[src/rtl/count_mod_n.sv]
// Programmable modulo-(limit+1) up/down counter with parallel load, terminal-count pulse and one-shot stop.
// Latency: out/tc/done are registered and reflect an edge's inputs right after that edge, with no input-to-output path.
// Backpressure: none; en gates counting, load overrides en, and clr aborts everything asynchronously.
module count_mod_n #(
    parameter int WIDTH = 5    // legal range 2..16
) (
    input  logic             clk,
    input  logic             clr,
    input  logic             en,
    input  logic             dir,
    input  logic             load,
    input  logic [WIDTH-1:0] load_val,
    input  logic [WIDTH-1:0] limit,
    input  logic             oneshot,
    output logic [WIDTH-1:0] out,
    output logic             tc,
    output logic             done
);

    logic [WIDTH-1:0] out_nxt;
    logic             tc_nxt;
    logic             done_nxt;

    // Next-state selection: load beats counting; a finished one-shot run holds until reloaded.
    always_comb begin
        out_nxt  = out;
        tc_nxt   = 1'b0;
        done_nxt = done;
        if (load) begin
            // Clamp so the count never starts outside 0..limit.
            out_nxt  = (load_val > limit) ? limit : load_val;
            done_nxt = 1'b0;
        end else if (en && !done) begin
            if (dir) begin
                // ">=" also recovers a count left above a freshly lowered limit.
                if (out >= limit) begin
                    tc_nxt = 1'b1;
                    if (oneshot) begin
                        out_nxt  = limit;
                        done_nxt = 1'b1;
                    end else begin
                        out_nxt = '0;
                    end
                end else begin
                    out_nxt = out + WIDTH'(1);
                end
            end else begin
                if (out > limit) begin
                    // Limit was lowered under a running count: snap to it without a terminal event.
                    out_nxt = limit;
                end else if (out == '0) begin
                    tc_nxt = 1'b1;
                    if (oneshot) begin
                        done_nxt = 1'b1;
                    end else begin
                        out_nxt = limit;
                    end
                end else begin
                    out_nxt = out - WIDTH'(1);
                end
            end
        end
    end

    // State registers; clr clears immediately and masks every other input.
    always_ff @(posedge clk or posedge clr) begin
        if (clr) begin
            out  <= '0;
            tc   <= 1'b0;
            done <= 1'b0;
        end else begin
            out  <= out_nxt;
            tc   <= tc_nxt;
            done <= done_nxt;
        end
    end

endmodule

[config.mk]
export PLATFORM = asap7
export DESIGN_NAME = count_mod_n
export DESIGN_NICKNAME = d
export VERILOG_FILES = /design/src/rtl/count_mod_n.sv
export SDC_FILE = /design/constraint.sdc
export NUM_CORES = 1
export LEC_CHECK = 0
export BUFFER_PORTS_ARGS = -buffer_cell BUFx2_ASAP7_75t_R
export CAP_MARGIN = 30
export CELL_PAD_IN_SITES_DETAIL_PLACEMENT = 2
export CELL_PAD_IN_SITES_GLOBAL_PLACEMENT = 2
export CORE_MARGIN = 2
export CORE_UTILIZATION = 25
export CORNER = BC
export DETAILED_ROUTE_END_ITERATION = 8
export PLACE_DENSITY = 0.73
export SKIP_LAST_GASP = 1
export SYNTH_ARGS = -nofsm -noshare
export SYNTH_HDL_FRONTEND = slang
export SYNTH_SLANG_ARGS = --single-unit
[constraint.sdc]
# times in ps, capacitances in fF
create_clock -name clk -period 260 [get_ports clk]
set_clock_uncertainty 20 [all_clocks]
set_input_delay 52 -clock clk [delete_from_list [all_inputs] [get_ports clk]]
set_output_delay 52 -clock clk [all_outputs]
set_load 2 [all_outputs]
# Yosys cells after proc, flatten, opt, wreduce, memory -nomap -nowiden

Index checks and enable logic that the tools add are counted.

Bits in registers: 7
Input bits: 16

$add $sub $neg: 2
$lt $le $gt $ge: 3
Eq/ne operators: 3
Muxes and demuxes: 22
Reductions and logical operators: 7

Operator list:

| kind                  | number |
|---|---|
| $mux W5               | 9 |
| $mux W1               | 13 |
| $gt A5 B5 Y1          | 2 |
| $add A5 B1 Y5 const B | 1 |
| $ge A5 B5 Y1          | 1 |
| $logic_not A5 Y1      | 1 |
| $ne A5 B5 Y1 const B  | 1 |
| $sub A5 B1 Y5 const B | 1 |
| $reduce_and A4 Y1     | 1 |
| $ne A3 B1 Y1 const B  | 1 |
| $ne A3 B3 Y1 const B  | 1 |
| $reduce_bool A3 Y1    | 1 |
| $reduce_and A2 Y1     | 1 |
| $reduce_bool A2 Y1    | 1 |
| $logic_and A1 B1 Y1   | 1 |
| $logic_not A1 Y1      | 1 |

# Depth between registers and ports, before layout

Gate-level depths: netlist (run 1).

Depth after elaboration: 6
Depth in mapped cells: 8

# Worst setup path after synthesis (run 1)

OpenSTA, ideal clock, no wires.

Kind: input -> register
Start point: input limit[4]
End point: register out[4]
Setup time: 15.5 ps
Arrival time: 200.5 ps
Data required time: 224.5 ps
Setup slack: 24.0 ps
Stages: 8
Cell sequence: BUFx6f XNOR2x1 OR3x1 OAI21x1 AO21x2 AO221x1 AOI211x1 AOI221x1

Cells in the longest elaborated chain, start to end: 6
Elaborated cells on any way between the ends: 14
Those cells by class: order compare: 3; eq/ne: 1; mux: 9; reduce/logical: 1

Ends and longest elaborated chain:

| what                                                                 | RTL line | source |
|---|---|---|
| from (decl)                                                          | 13       | `input logic [WIDTH-1:0] limit,` |
| parallel branches: the longest is 6 deep, another holds $gt A5 B5 Y1 | -        |  |
| to (signal assigned)                                                 | 72       | `out <= out_nxt;` |
| to (decl)                                                            | 15       | `output logic [WIDTH-1:0] out,` |

Several ways; the timed one is not identified. The select of a mux whose other input is x is not followed.
A chain may end at the register's enable or synchronous reset.

# Final worst setup path (run 1)

Start point: register out[3]
End point: register out[4]

Cells in the longest elaborated chain, start to end: 6
Elaborated cells on any way between the ends: 13
Those cells by class: add/sub: 2; order compare: 2; eq/ne: 1; mux: 6; reduce/logical: 2

Ends and longest elaborated chain:

| what                                              | RTL line | source |
|---|---|---|
| $sub A5 B1 Y5 or $logic_not A5 Y1 (tied branches) | 59, 51   |  |
| $mux W5                                           | 51       | `end else if (out == '0) begin` |
| $mux W5                                           | 48       | `if (out > limit) begin` |
| $mux W5                                           | 34       | `if (dir) begin` |
| $mux W5                                           | 33       | `end else if (en && !done) begin` |
| $mux W5                                           | 29       | `if (load) begin` |

Parallel ways exist; a longest one is shown, timed or not. The select of a mux whose other input is x is not followed.

==> results.json, run 1 <==
{
  "pwr_density_cell_mw_per_mm2": 14300,
  "design.die.area_um2": 140,
  "drcViolationCount": 0,
  "total_length_of_routed_m3_wires_um": 218,
  "layout-drive-gt1-share_pct": 38.6,
  "grt.overflow.total": 0,
  "synth.yosys.seq_area_share_pct": 17.3,
  "gr-usage-all-layers_pct": 3.92,
  "yosys.cell_types.count": 35,
  "worst-slew-pin-transition_ps": 54.6,
  "yosysWarningCount": 1,
  "power_leakage_uw": 0.00976,
  "design.portCount": 23,
  "worst-r2r-cell-count": 7,
  "final_instance_area_um2": 18.7,
  "post-cts-setup-buffer-count": 0,
  "worst_setup_path_start_kind": "flip-flop",
  "row_count": 28,
  "critical_path_required_time_ps": 254,
  "critical_path_peak_fanout": 9,
  "syn-cell-area_um2": 15.3,
  "cts_max_path_buffers": 2,
  "critical_path.reg2reg.startpoint": "out[3]",
  "power.switching_fraction_pct": 43.3,
  "finalNetCount": 183,
  "setup-violations-final": 0,
  "fmax_mhz": 3990,
  "period_minus_slack_ps": 251,
  "type_of_the_worst_setup_path": "flip-flop to flip-flop",
  "portBuffers": 22,
  "initial_utilization_pct": 26.2,
  "path_cells": "XNOR2x1 -> OR3x1 -> OAI21x1 -> AO21x2 -> AO221x1 -> AOI211x1 -> AOI221x1",
  "p_int_uw": 152,
  "status": "completed",
  "finalWeightedCongestion": 0.511,
  "cts.sink_count": 7,
  "clock_power_share_pct": 13.2,
  "tns_ps": 0,
  "post_drt_wl_per_cell_um": 2.00,
  "synth.largest_area_cell": "DFFASRHQNx1_ASAP7_75t_R",
  "fillerInstances": 379,
  "via_per_inst": 6.04,
  "finalHoldViolations": 0,
  "tritoncts": "done",
  "antenna-diode-count": 0,
  "worst_path_dominant_cell_family": "compound AO/OA/AOI/OAI gates",
  "critPathMaxStageDelay_ps": 62,
  "first_pass_grt_wire_length_um": 711,
  "pwr-share-seq_pct": 19.8,
  "period_share_pct": 96.4,
  "cts-resized-gates": 0,
  "dpl-instance-area_um2": 18.4,
  "htreeDepth": 1,
  "drt_first_pass_iters": 3,
  "mostFrequentLayoutCells": "BUFx2_ASAP7_75t_R, INVx1_ASAP7_75t_R, AO21x1_ASAP7_75t_R",
  "cts-hold-fix-buffers": 0,
  "clk_pin_slew_ps": 11,
  "detailedRoute.firstIterationViolations": 26,
  "max_transition_viols_final": 0,
  "floorplan_core_area_um2": 58.4,
  "via_count": 1340,
  "critical_path_cell_count": 7,
  "post_syn_area_per_cell_um2": 0.113,
  "dp.final_hpwl_um": 386,
  "first_global_vias": 1405,
  "wl_m2_um": 179,
  "cp.buffers_inverters": 0,
  "postSynthCellCount": 136,
  "setup.worst_path.end_class": "flip-flop",
  "yosys_register_bits": 7,
  "slowest_cell_on_the_critical_path": "DFFASRHQNx1_ASAP7_75t_R",
  "detail_route.wirelength_um": 445,
  "combPwrFrac_pct": 67.1,
  "grt_start_max_net_pins": 10,
  "detailroute.wirelength.m4_um": 36,
  "ctsRootBufferMaster": "BUFx2_ASAP7_75t_R",
  "worst_setup_path_startpoint": "out[3]",
  "mostFrequentLayoutCell": "BUFx2_ASAP7_75t_R",
  "tritoncts.num_buffers": 3,
  "insertion_delay_to_the_later_sink_of_the_worst_skew_pair_ps": 27,
  "worst_ep_arrival_time_ps": 245,
  "width_of_the_die_um": 11.8,
  "synth_top_area_share_pct": 17.3,
  "ant_nets": 0,
  "area_delta_synth_final_pct": 22.3,
  "die_h_um": 11.8,
  "max-vdd-ir-drop_mv": 1.45,
  "p_sw_uw": 116,
  "maxSlewHeadroom_pct": 82.9,
  "synth.area.top_cells": "DFFASRHQNx1_ASAP7_75t_R, AO21x1_ASAP7_75t_R, INVx1_ASAP7_75t_R",
  "unrepaired_setup_endpoints_after_global_routing": "false",
  "timing.max_cap.violations": 0,
  "worst_hold_path_type": "input port to asynchronous set/reset pin"
}
per-layer routing:
layer	GRT usage [%]	vias to the layer above	share of wire, %
M7	0	-	0
M6	0	0	0
M5	0.801	0	2.5
M4	1.50	13	8.1
M3	8.19	58	49
M2	8.42	742	40
M1	-	527	-
metrics by stage:
stage	setup slack (ps)	hold WS, ps	utilization (%)	total power (µW)	std cells
floorplan	24.0	21.3	-	206	142
global placement	7.83	22.5	31.6	232	218
detailed placement	3.29	23.7	31.6	235	218
CTS	9.69	12.0	32.1	271	222
global route	0.501	11.5	32.1	281	222
finish	9.44	11.4	32.1	269	222
path summary, 6_finish.rpt:
check | end | slack [ps]
hold reg to reg | tc | 23
setup reg to reg | out[4] | 9
setup / recovery | out[4] | 9
min in group clk | tc | 18
hold / removal | done | 11
max in group asynchronous | tc | 200
cell usage after synthesis:
library cell	instances
AOI211x1_ASAP7_75t_R	3
INVx1_ASAP7_75t_R	23
OAI21x1_ASAP7_75t_R	2
TIEHIx1_ASAP7_75t_R	1
NOR2x1_ASAP7_75t_R	2
MAJx2_ASAP7_75t_R	1
OR3x1_ASAP7_75t_R	5
AO21x1_ASAP7_75t_R	13
NOR3x1_ASAP7_75t_R	1
OA211x2_ASAP7_75t_R	6
AO21x2_ASAP7_75t_R	1
AO221x1_ASAP7_75t_R	5
XOR2x2_ASAP7_75t_R	1
AND3x1_ASAP7_75t_R	11
BUFx6f_ASAP7_75t_R	4
AO32x1_ASAP7_75t_R	1
XOR2x1_ASAP7_75t_R	1
OR4x1_ASAP7_75t_R	1
AO22x1_ASAP7_75t_R	2
BUFx2_ASAP7_75t_R	2
INVx2_ASAP7_75t_R	1
AND4x1_ASAP7_75t_R	3
BUFx3_ASAP7_75t_R	1
OR3x2_ASAP7_75t_R	1
OA21x2_ASAP7_75t_R	4
XNOR2x1_ASAP7_75t_R	2
AOI22x1_ASAP7_75t_R	1
NAND2x1_ASAP7_75t_R	9
AND2x2_ASAP7_75t_R	8
AO22x2_ASAP7_75t_R	1
OR2x2_ASAP7_75t_R	4
AOI221x1_ASAP7_75t_R	3
XNOR2x2_ASAP7_75t_R	3
DFFASRHQNx1_ASAP7_75t_R	7
AND4x2_ASAP7_75t_R	2
sequential cells by signal (all words and copies together), names as in the netlist:
| signal | cells |
|---|---|
| tc | 1 |
| out | 5 |
| done | 1 |
power groups by stage:
stage | combinational [µW] | clock [µW] | sequential, µW
2_1_floorplan | 160 | 0 | 46.1
3_3_place_gp | 178 | 0 | 53.7
3_5_place_dp | 181 | 0 | 53.4
4_1_cts | 181 | 36.1 | 53.2
5_1_grt | 189 | 37.8 | 53.9
6_report | 180 | 35.3 | 53.1
final cells by class:
type                       count  area [µm²]  share of cell area [%]
timing repair buffer          27        2.04                    10.9
tap                           56        1.63                    8.72
tie                            7       0.306                    1.64
multi-input combinational     97        10.7                    57.3
sequential                     7        2.65                    14.2
inverter                      24        1.06                    5.69
clock buffer                   4       0.292                    1.56
cells by family (layout without fill, tap and decap cells):
family                   count (synthesis)  after routing  synth area share, %
AO/OA/AOI/OAI                           42             42                 33.4
adder cells (fa/ha/maj)                  1              1                0.857
other                                    1              7                0.286
buffers and inverters                   31             55                 12.3
flip-flops                               7              7                 17.3
AND/OR/NAND/NOR                         47             47                 28.2
XOR/XNOR                                 7              7                 7.62
Note: power is estimated with default switching activity, not from simulation.
==> run 2, diff against run 1 <==
--- a/config.mk
+++ b/config.mk
@@ -5,6 +5,7 @@
 export SDC_FILE = /design/constraint.sdc
 export NUM_CORES = 1
 export LEC_CHECK = 0
+export ABC_AREA = 1
 export BUFFER_PORTS_ARGS = -buffer_cell BUFx2_ASAP7_75t_R
 export CAP_MARGIN = 30
 export CELL_PAD_IN_SITES_DETAIL_PLACEMENT = 2
@@ -12,9 +13,11 @@
 export CORE_MARGIN = 2
 export CORE_UTILIZATION = 25
 export CORNER = BC
+export CTS_BUF_LIST = BUFx16f_ASAP7_75t_R
 export DETAILED_ROUTE_END_ITERATION = 8
-export PLACE_DENSITY = 0.73
+export PLACE_DENSITY = 0.7
 export SKIP_LAST_GASP = 1
+export SLEW_MARGIN = 5
 export SYNTH_ARGS = -nofsm -noshare
 export SYNTH_HDL_FRONTEND = slang
 export SYNTH_SLANG_ARGS = --single-unit
==> run 2 against run 1 <==
Compared with the run above:
- sequential share of layout area fell by 3.8 points
- utilization fell by 0.84 points
- synthesized area is 41% higher
- non-clock buffer count increased by 5
- hold slack better by 2.3 ps
- worst setup slack improved by 9.4 ps
- count of clock-buffer cells in the layout down 1
- wire length increased by 17%
- critical path type unchanged
- largest cell class unchanged
==> results.json, run 2 <==
{
  "area_delta_synth_final_pct": 19.1,
  "cts-resized-gates": 0,
  "setup-violations-final": 0,
  "synth-xor-area-share_pct": 7.57,
  "synth_top_cells_by_count": "AOI21x1_ASAP7_75t_R, NAND2x1_ASAP7_75t_R, INVx1_ASAP7_75t_R, OAI21x1_ASAP7_75t_R, NOR2x1_ASAP7_75t_R",
  "synth-simple-area-share_pct": 37.8,
  "gr-usage-all-layers_pct": 3.70,
  "layout-drive-gt1-share_pct": 34.6,
  "clock_power_share_pct": 26.5,
  "antenna-diode-count": 0,
  "via_per_inst": 5.57,
  "power_leakage_uw": 0.0149,
  "drt_first_pass_iters": 2,
  "yosys_most_used_dff": "DFFASRHQNx1_ASAP7_75t_R",
  "worst_ep_arrival_time_ps": 233,
  "unrepaired_setup_endpoints_after_global_routing": "false",
  "critical_path_peak_fanout": 8,
  "max-vdd-ir-drop_mv": 4.57,
  "die_h_um": 13.3,
  "first_global_vias": 1604,
  "htreeDepth": 1,
  "postSynthCellCount": 188,
  "place_inst": 279,
  "setup.worst_path.end_class": "flip-flop",
  "pwr_density_cell_mw_per_mm2": 19200,
  "finalNetCount": 234,
  "design.die.area_um2": 177,
  "worst-r2r-cell-count": 10,
  "top_register_by_number_of_flip_flops": "out",
  "syn-cell-area_um2": 21.6,
  "report.power.total_uw": 493,
  "cts_max_path_buffers": 2,
  "p_int_uw": 275,
  "synth_comb_area_leader": "simple AND/OR/NAND/NOR gates",
  "fin_cells": 283,
  "power.switching_fraction_pct": 44.1,
  "synth.yosys.seq_area_share_pct": 12.3,
  "initial_utilization_pct": 26.2,
  "fillerInstances": 506,
  "width_of_the_die_um": 13.3,
  "period_share_pct": 92.8,
  "tritoncts.num_buffers": 3,
  "slowest_cell_on_the_critical_path": "DFFASRHQNx1_ASAP7_75t_R",
  "type_of_the_worst_setup_path": "flip-flop to flip-flop",
  "cp.buffers_inverters": 0,
  "ant_nets": 0,
  "first_pass_grt_wire_length_um": 847,
  "synth.largest_area_cell": "AOI21x1_ASAP7_75t_R",
  "worst_path_dominant_cell_family": "simple AND/OR/NAND/NOR gates",
  "yosys_register_bits": 7,
  "cts.sink_count": 7,
  "grt_start_max_net_pins": 11,
  "cts-hold-fix-buffers": 0,
  "post-cts-setup-buffer-count": 0,
  "tns_ps": 0,
  "worst_slack_on_hold_paths_ps": 13.7,
  "period_minus_slack_ps": 241,
  "finalHoldViolations": 0,
  "area_of_the_multi_input_gates_um2": 16.0,
  "yosys.cell_types.count": 32,
  "max_reg_flops": 5,
  "design.portCount": 23,
  "tritoncts": "done",
  "post_syn_area_per_cell_um2": 0.115,
  "mostFrequentLayoutCells": "NAND2x1_ASAP7_75t_R, AOI21x1_ASAP7_75t_R, INVx1_ASAP7_75t_R",
  "detailedRoute.firstIterationViolations": 28,
  "fmax_mhz": 4150,
  "max_transition_viols_final": 0,
  "critical_path_required_time_ps": 252,
  "detail_route.wirelength_um": 519,
  "floorplan_core_area_um2": 82.3,
  "reg.largest.list": "out (5), done (1), tc (1)",
  "synth_top_area_share_pct": 15.1,
  "worst_setup_path_start_kind": "flip-flop",
  "yosysWarningCount": 1,
  "drcViolationCount": 0,
  "worst-slew-pin-transition_ps": 54.8,
  "insertion_delay_to_the_later_sink_of_the_worst_skew_pair_ps": 27,
  "clk_pin_slew_ps": 6,
  "worst_hold_path_type": "input port to asynchronous set/reset pin",
  "synth.area.top_cells": "AOI21x1_ASAP7_75t_R, DFFASRHQNx1_ASAP7_75t_R, NAND2x1_ASAP7_75t_R",
  "complex_gate_fraction_of_the_synthesized_area_pct": 28.7,
  "pwr-share-seq_pct": 11.6,
  "synthAdderAreaFrac_pct": 0,
  "finalWeightedCongestion": 0.540,
  "dp.final_hpwl_um": 454,
  "row_count": 33,
  "p_sw_uw": 218,
  "post_drt_wl_per_cell_um": 1.83,
  "asyncSetResetFlopFracSynth_pct": 100,
  "combPwrFrac_pct": 62.0,
  "status": "completed",
  "grt.overflow.total": 0,
  "via_count": 1577,
  "timing.max_cap.violations": 0,
  "critical_path_cell_count": 10,
  "ctsRootBufferMaster": "BUFx16f_ASAP7_75t_R",
  "critPathMaxStageDelay_ps": 59,
  "final-seq-area_um2": 2.65,
  "path_cells": "NOR2x2 -> AOI21x1 -> NAND2x2 -> NOR2x1 -> NOR2x2 -> NOR2x2 -> AOI21x1 -> NAND2x1 -> NAND2x1 -> AOI21x1",
  "portBuffers": 22,
  "maxSlewHeadroom_pct": 82.9
}
==> run 2: cell count changes in the layout (fill, tap and decap cells not counted), moves of 5 or more <==
cell	before	now
NAND2x2_ASAP7_75t_R	0	5
NOR2x1_ASAP7_75t_R	2	12
AO21x1_ASAP7_75t_R	13	2
OR3x1_ASAP7_75t_R	5	0
AOI21x1_ASAP7_75t_R	0	28
OA211x2_ASAP7_75t_R	6	0
NAND2x1_ASAP7_75t_R	9	28
NAND3x1_ASAP7_75t_R	0	9
XOR2x2_ASAP7_75t_R	1	8
AND3x1_ASAP7_75t_R	11	2
AO221x1_ASAP7_75t_R	5	0
OAI21x1_ASAP7_75t_R	2	13
==> run 2: cell families (layout without fill, tap and decap cells) <==
family          count (synthesis)  after routing
buf+inv                        40             63
flops                           7              7
other cells                     1              7
compound gates                 52             52
xor+xnor                       10             10
simple gates                   78             78
==> run 2: cell type report <==
cell class	count	share of cell area, %
clock inverters	1	0.170
repair buffers	32	9.88
clock buffers	3	3.75
tie cells	7	1.19
well taps	66	7.49
inverters	27	5.05
multi-input cells	140	62.1
flip-flops and latches	7	10.3
==> run 2: stage by stage <==
stage	setup slack (ps)	utilization [%]	instance area [µm²]
floorplan	34.8	-	21.8
global placement	8.53	30.0	24.7
detailed placement	6.90	30.0	24.7
CTS	20.2	31.2	25.7
global route	9.40	31.2	25.7
finish	18.8	31.2	25.7
==> run 2: per-layer routing <==
layer  GRT usage [%]  vias up  part of all wire (%)  wire length, µm
M5              1.34        0                   3.3               17
M3              6.63       52                    44              228
M4              1.44       10                   8.7               45
M2              8.70      868                    44              228
M7                 0        -                     0                0
M6                 0        0                     0                0
M1                 -      647                     -                -
==> run 2: power by group through the flow <==
| stage | Clock (µW) | Combinational, µW | Sequential [µW] |
|---|---|---|---|
| after floorplan | 0 | 282 | 49.3 |
| after detailed placement | 0 | 308 | 57.6 |
| after CTS | 132 | 309 | 57.3 |
| final | 130 | 305 | 57.1 |
| after global placement | 0 | 306 | 57.4 |
| after global routing | 134 | 321 | 58.0 |
==> run 2: worst paths after layout <==
path / from / end / slack [ps]
worst max-delay path: out[1] / out[4] / 19
worst min-delay path: clr / tc / 14
worst max register to register: out[1] / out[4] / 19
worst min register to register: done / done / 33
max in group asynchronous: clr / out[3] / 196
min in group clk: oneshot / done / 30
==> run 3, diff against run 2 <==
--- a/config.mk
+++ b/config.mk
@@ -5,7 +5,6 @@
 export SDC_FILE = /design/constraint.sdc
 export NUM_CORES = 1
 export LEC_CHECK = 0
-export ABC_AREA = 1
 export BUFFER_PORTS_ARGS = -buffer_cell BUFx2_ASAP7_75t_R
 export CAP_MARGIN = 30
 export CELL_PAD_IN_SITES_DETAIL_PLACEMENT = 2
@@ -15,7 +14,7 @@
 export CORNER = BC
 export CTS_BUF_LIST = BUFx16f_ASAP7_75t_R
 export DETAILED_ROUTE_END_ITERATION = 8
-export PLACE_DENSITY = 0.7
+export PLACE_DENSITY = 0.73
 export SKIP_LAST_GASP = 1
 export SLEW_MARGIN = 5
 export SYNTH_ARGS = -nofsm -noshare
==> run 3 against run 2 <==
Compared with the run above:
- die area shrank 21%
- register-to-register slack worse by 9 ps
- hold slack got worse by 0.64 ps
- largest cell class unchanged
==> results.json, run 3 (synthesis gave the netlist of run 1 again) <==
{
  "status": "completed",
  "max_transition_viols_final": 0,
  "timing.max_cap.violations": 0,
  "final_instance_area_um2": 19.4,
  "design.die.area_um2": 140,
  "clk_pin_slew_ps": 6,
  "insertion_delay_to_the_later_sink_of_the_worst_skew_pair_ps": 27,
  "detailedRoute.firstIterationViolations": 36,
  "critical_path_peak_fanout": 9,
  "finalNetCount": 183,
  "power_leakage_uw": 0.0106,
  "mostFrequentLayoutCells": "INVx1_ASAP7_75t_R, BUFx2_ASAP7_75t_R, AO21x1_ASAP7_75t_R",
  "drcViolationCount": 0,
  "max_reg_flops": 5,
  "floorplan_core_area_um2": 58.4,
  "design.portCount": 23,
  "global_route.usage.m2_pct": 8.49,
  "report.power.total_uw": 364,
  "period_share_pct": 96.2,
  "worst_hold_path_type": "input port to asynchronous set/reset pin",
  "dpl-instance-area_um2": 18.4,
  "finalHoldViolations": 0,
  "htreeDepth": 1,
  "ctsRootBufferMaster": "BUFx16f_ASAP7_75t_R",
  "row_count": 28,
  "via_per_inst": 6.05,
  "cts_max_path_buffers": 2,
  "maxSlewHeadroom_pct": 82.9,
  "max-vdd-ir-drop_mv": 3.09,
  "portBuffers": 22,
  "unrepaired_setup_endpoints_after_global_routing": "false",
  "antenna-diode-count": 0,
  "fillerInstances": 381,
  "grt_start_max_net_pins": 10,
  "finalWeightedCongestion": 0.511,
  "cts.sink_count": 7,
  "layout-drive-gt1-share_pct": 38.0,
  "die_h_um": 11.8,
  "period_minus_slack_ps": 250,
  "type_of_the_worst_setup_path": "flip-flop to flip-flop",
  "grt.overflow.total": 0,
  "pwr_density_cell_mw_per_mm2": 18700,
  "grt_busiest_layer": "M2",
  "post-cts-setup-buffer-count": 0,
  "worst_slack_on_hold_paths_ps": 13.0,
  "setup-violations-final": 0,
  "top_register_by_number_of_flip_flops": "out",
  "critical_path_required_time_ps": 253,
  "worst-r2r-setup-slack_ps": 10,
  "ant_nets": 0,
  "cts-resized-gates": 0,
  "tritoncts.num_buffers": 3,
  "cts-hold-fix-buffers": 0,
  "setup.worst_path.end_class": "flip-flop",
  "worst-r2r-cell-count": 7,
  "grt_util_m3_pct": 8.24,
  "drt_first_pass_iters": 3,
  "mostFrequentLayoutCell": "INVx1_ASAP7_75t_R",
  "via_count": 1343,
  "gr-usage-all-layers_pct": 4.00,
  "tns_ps": 0,
  "worst_setup_path_start_kind": "flip-flop",
  "first_pass_grt_wire_length_um": 718,
  "initial_utilization_pct": 26.2,
  "reg.largest.list": "out (5), done (1), tc (1)",
  "fmax_mhz": 4000,
  "worst_ep_arrival_time_ps": 243,
  "setup_slack_ps": 9.94,
  "detail_route.wirelength_um": 448,
  "rr_endpoint": "out[4]",
  "critical_path.reg2reg.startpoint": "out[3]",
  "post_drt_wl_per_cell_um": 2.02,
  "tritoncts": "done",
  "post-place-ws_ps": 3.29,
  "dp.final_hpwl_um": 386,
  "worst-slew-pin-transition_ps": 54.6,
  "area_delta_synth_final_pct": 27.0,
  "first_global_vias": 1412,
  "grt_use_m4_pct": 1.50,
  "width_of_the_die_um": 11.8
}
## run 3: cell count changes in the layout (fill, tap and decap cells not counted), moves of 6 or more
| cell | delta |
|---|---|
| NOR2x1_ASAP7_75t_R | -10 |
| OA211x2_ASAP7_75t_R | +6 |
| AOI21x1_ASAP7_75t_R | -28 |
| AO21x1_ASAP7_75t_R | +11 |
| NAND2x1_ASAP7_75t_R | -19 |
| NAND3x1_ASAP7_75t_R | -9 |
| OAI21x1_ASAP7_75t_R | -11 |
| AND3x1_ASAP7_75t_R | +9 |
| XOR2x2_ASAP7_75t_R | -7 |
## run 3: through the flow
stage / util (%) / cells
after floorplan: - / 142
after global placement: 31.6 / 218
after detailed placement: 31.6 / 218
after CTS: 33.3 / 222
after global routing: 33.3 / 222
final: 33.3 / 222
## run 3: power breakdown
part / switching (µW) / internal, µW / leakage, µW / total (µW)
registers: 12.3 / 41.2 / 0.000788 / 53.4
logic: 88.9 / 91.3 / 0.00880 / 180
clock network: 25.2 / 106 / 0.000995 / 131
total: 126 / 238 / 0.0106 / 364
## run 3: how the worst max path moves through the flow
| stage | from | end | slack (ps) | depth (start not counted) |
|---|---|---|---|---|
| finish | out[3] | out[4] | 10 | 7 |
| global route | out[3] | out[4] | 1 | 7 |
| CTS | out[3] | out[4] | 10 | 7 |
| detailed placement | limit[3] | out[4] | 3 | 8 |
| global placement | limit[3] | out[4] | 8 | 8 |
| floorplan | limit[4] | out[4] | 24 | 8 |
## run 3: area by class of cell
type / instances / area, µm² / share of cell area, %
clock buffers: 3 / 0.962 / 4.95
clock inverters: 1 / 0.0437 / 0.225
inverters: 24 / 1.06 / 5.48
multi-input cells: 97 / 10.7 / 55.2
flip-flops and latches: 7 / 2.65 / 13.7
well taps: 56 / 1.63 / 8.40
tie cells: 7 / 0.306 / 1.58
repair buffers: 27 / 2.04 / 10.5
## run 3: routing by layer
layer  up-vias  wire length, µm
M2         749              180
M1         527                -
M3          56              219
M4          11               35
M6           0                0
M7           -                0
M5           0               13
## run 3: worst max-delay path: stages, from the launching register on
cell and delay (ps):
DFFASRHQNx1_ASAP7_75t_R 60, XNOR2x1_ASAP7_75t_R 26, OR3x1_ASAP7_75t_R 27, OAI21x1_ASAP7_75t_R 27, AO21x2_ASAP7_75t_R 24, AO221x1_ASAP7_75t_R 21, AOI211x1_ASAP7_75t_R 15, AOI221x1_ASAP7_75t_R 13
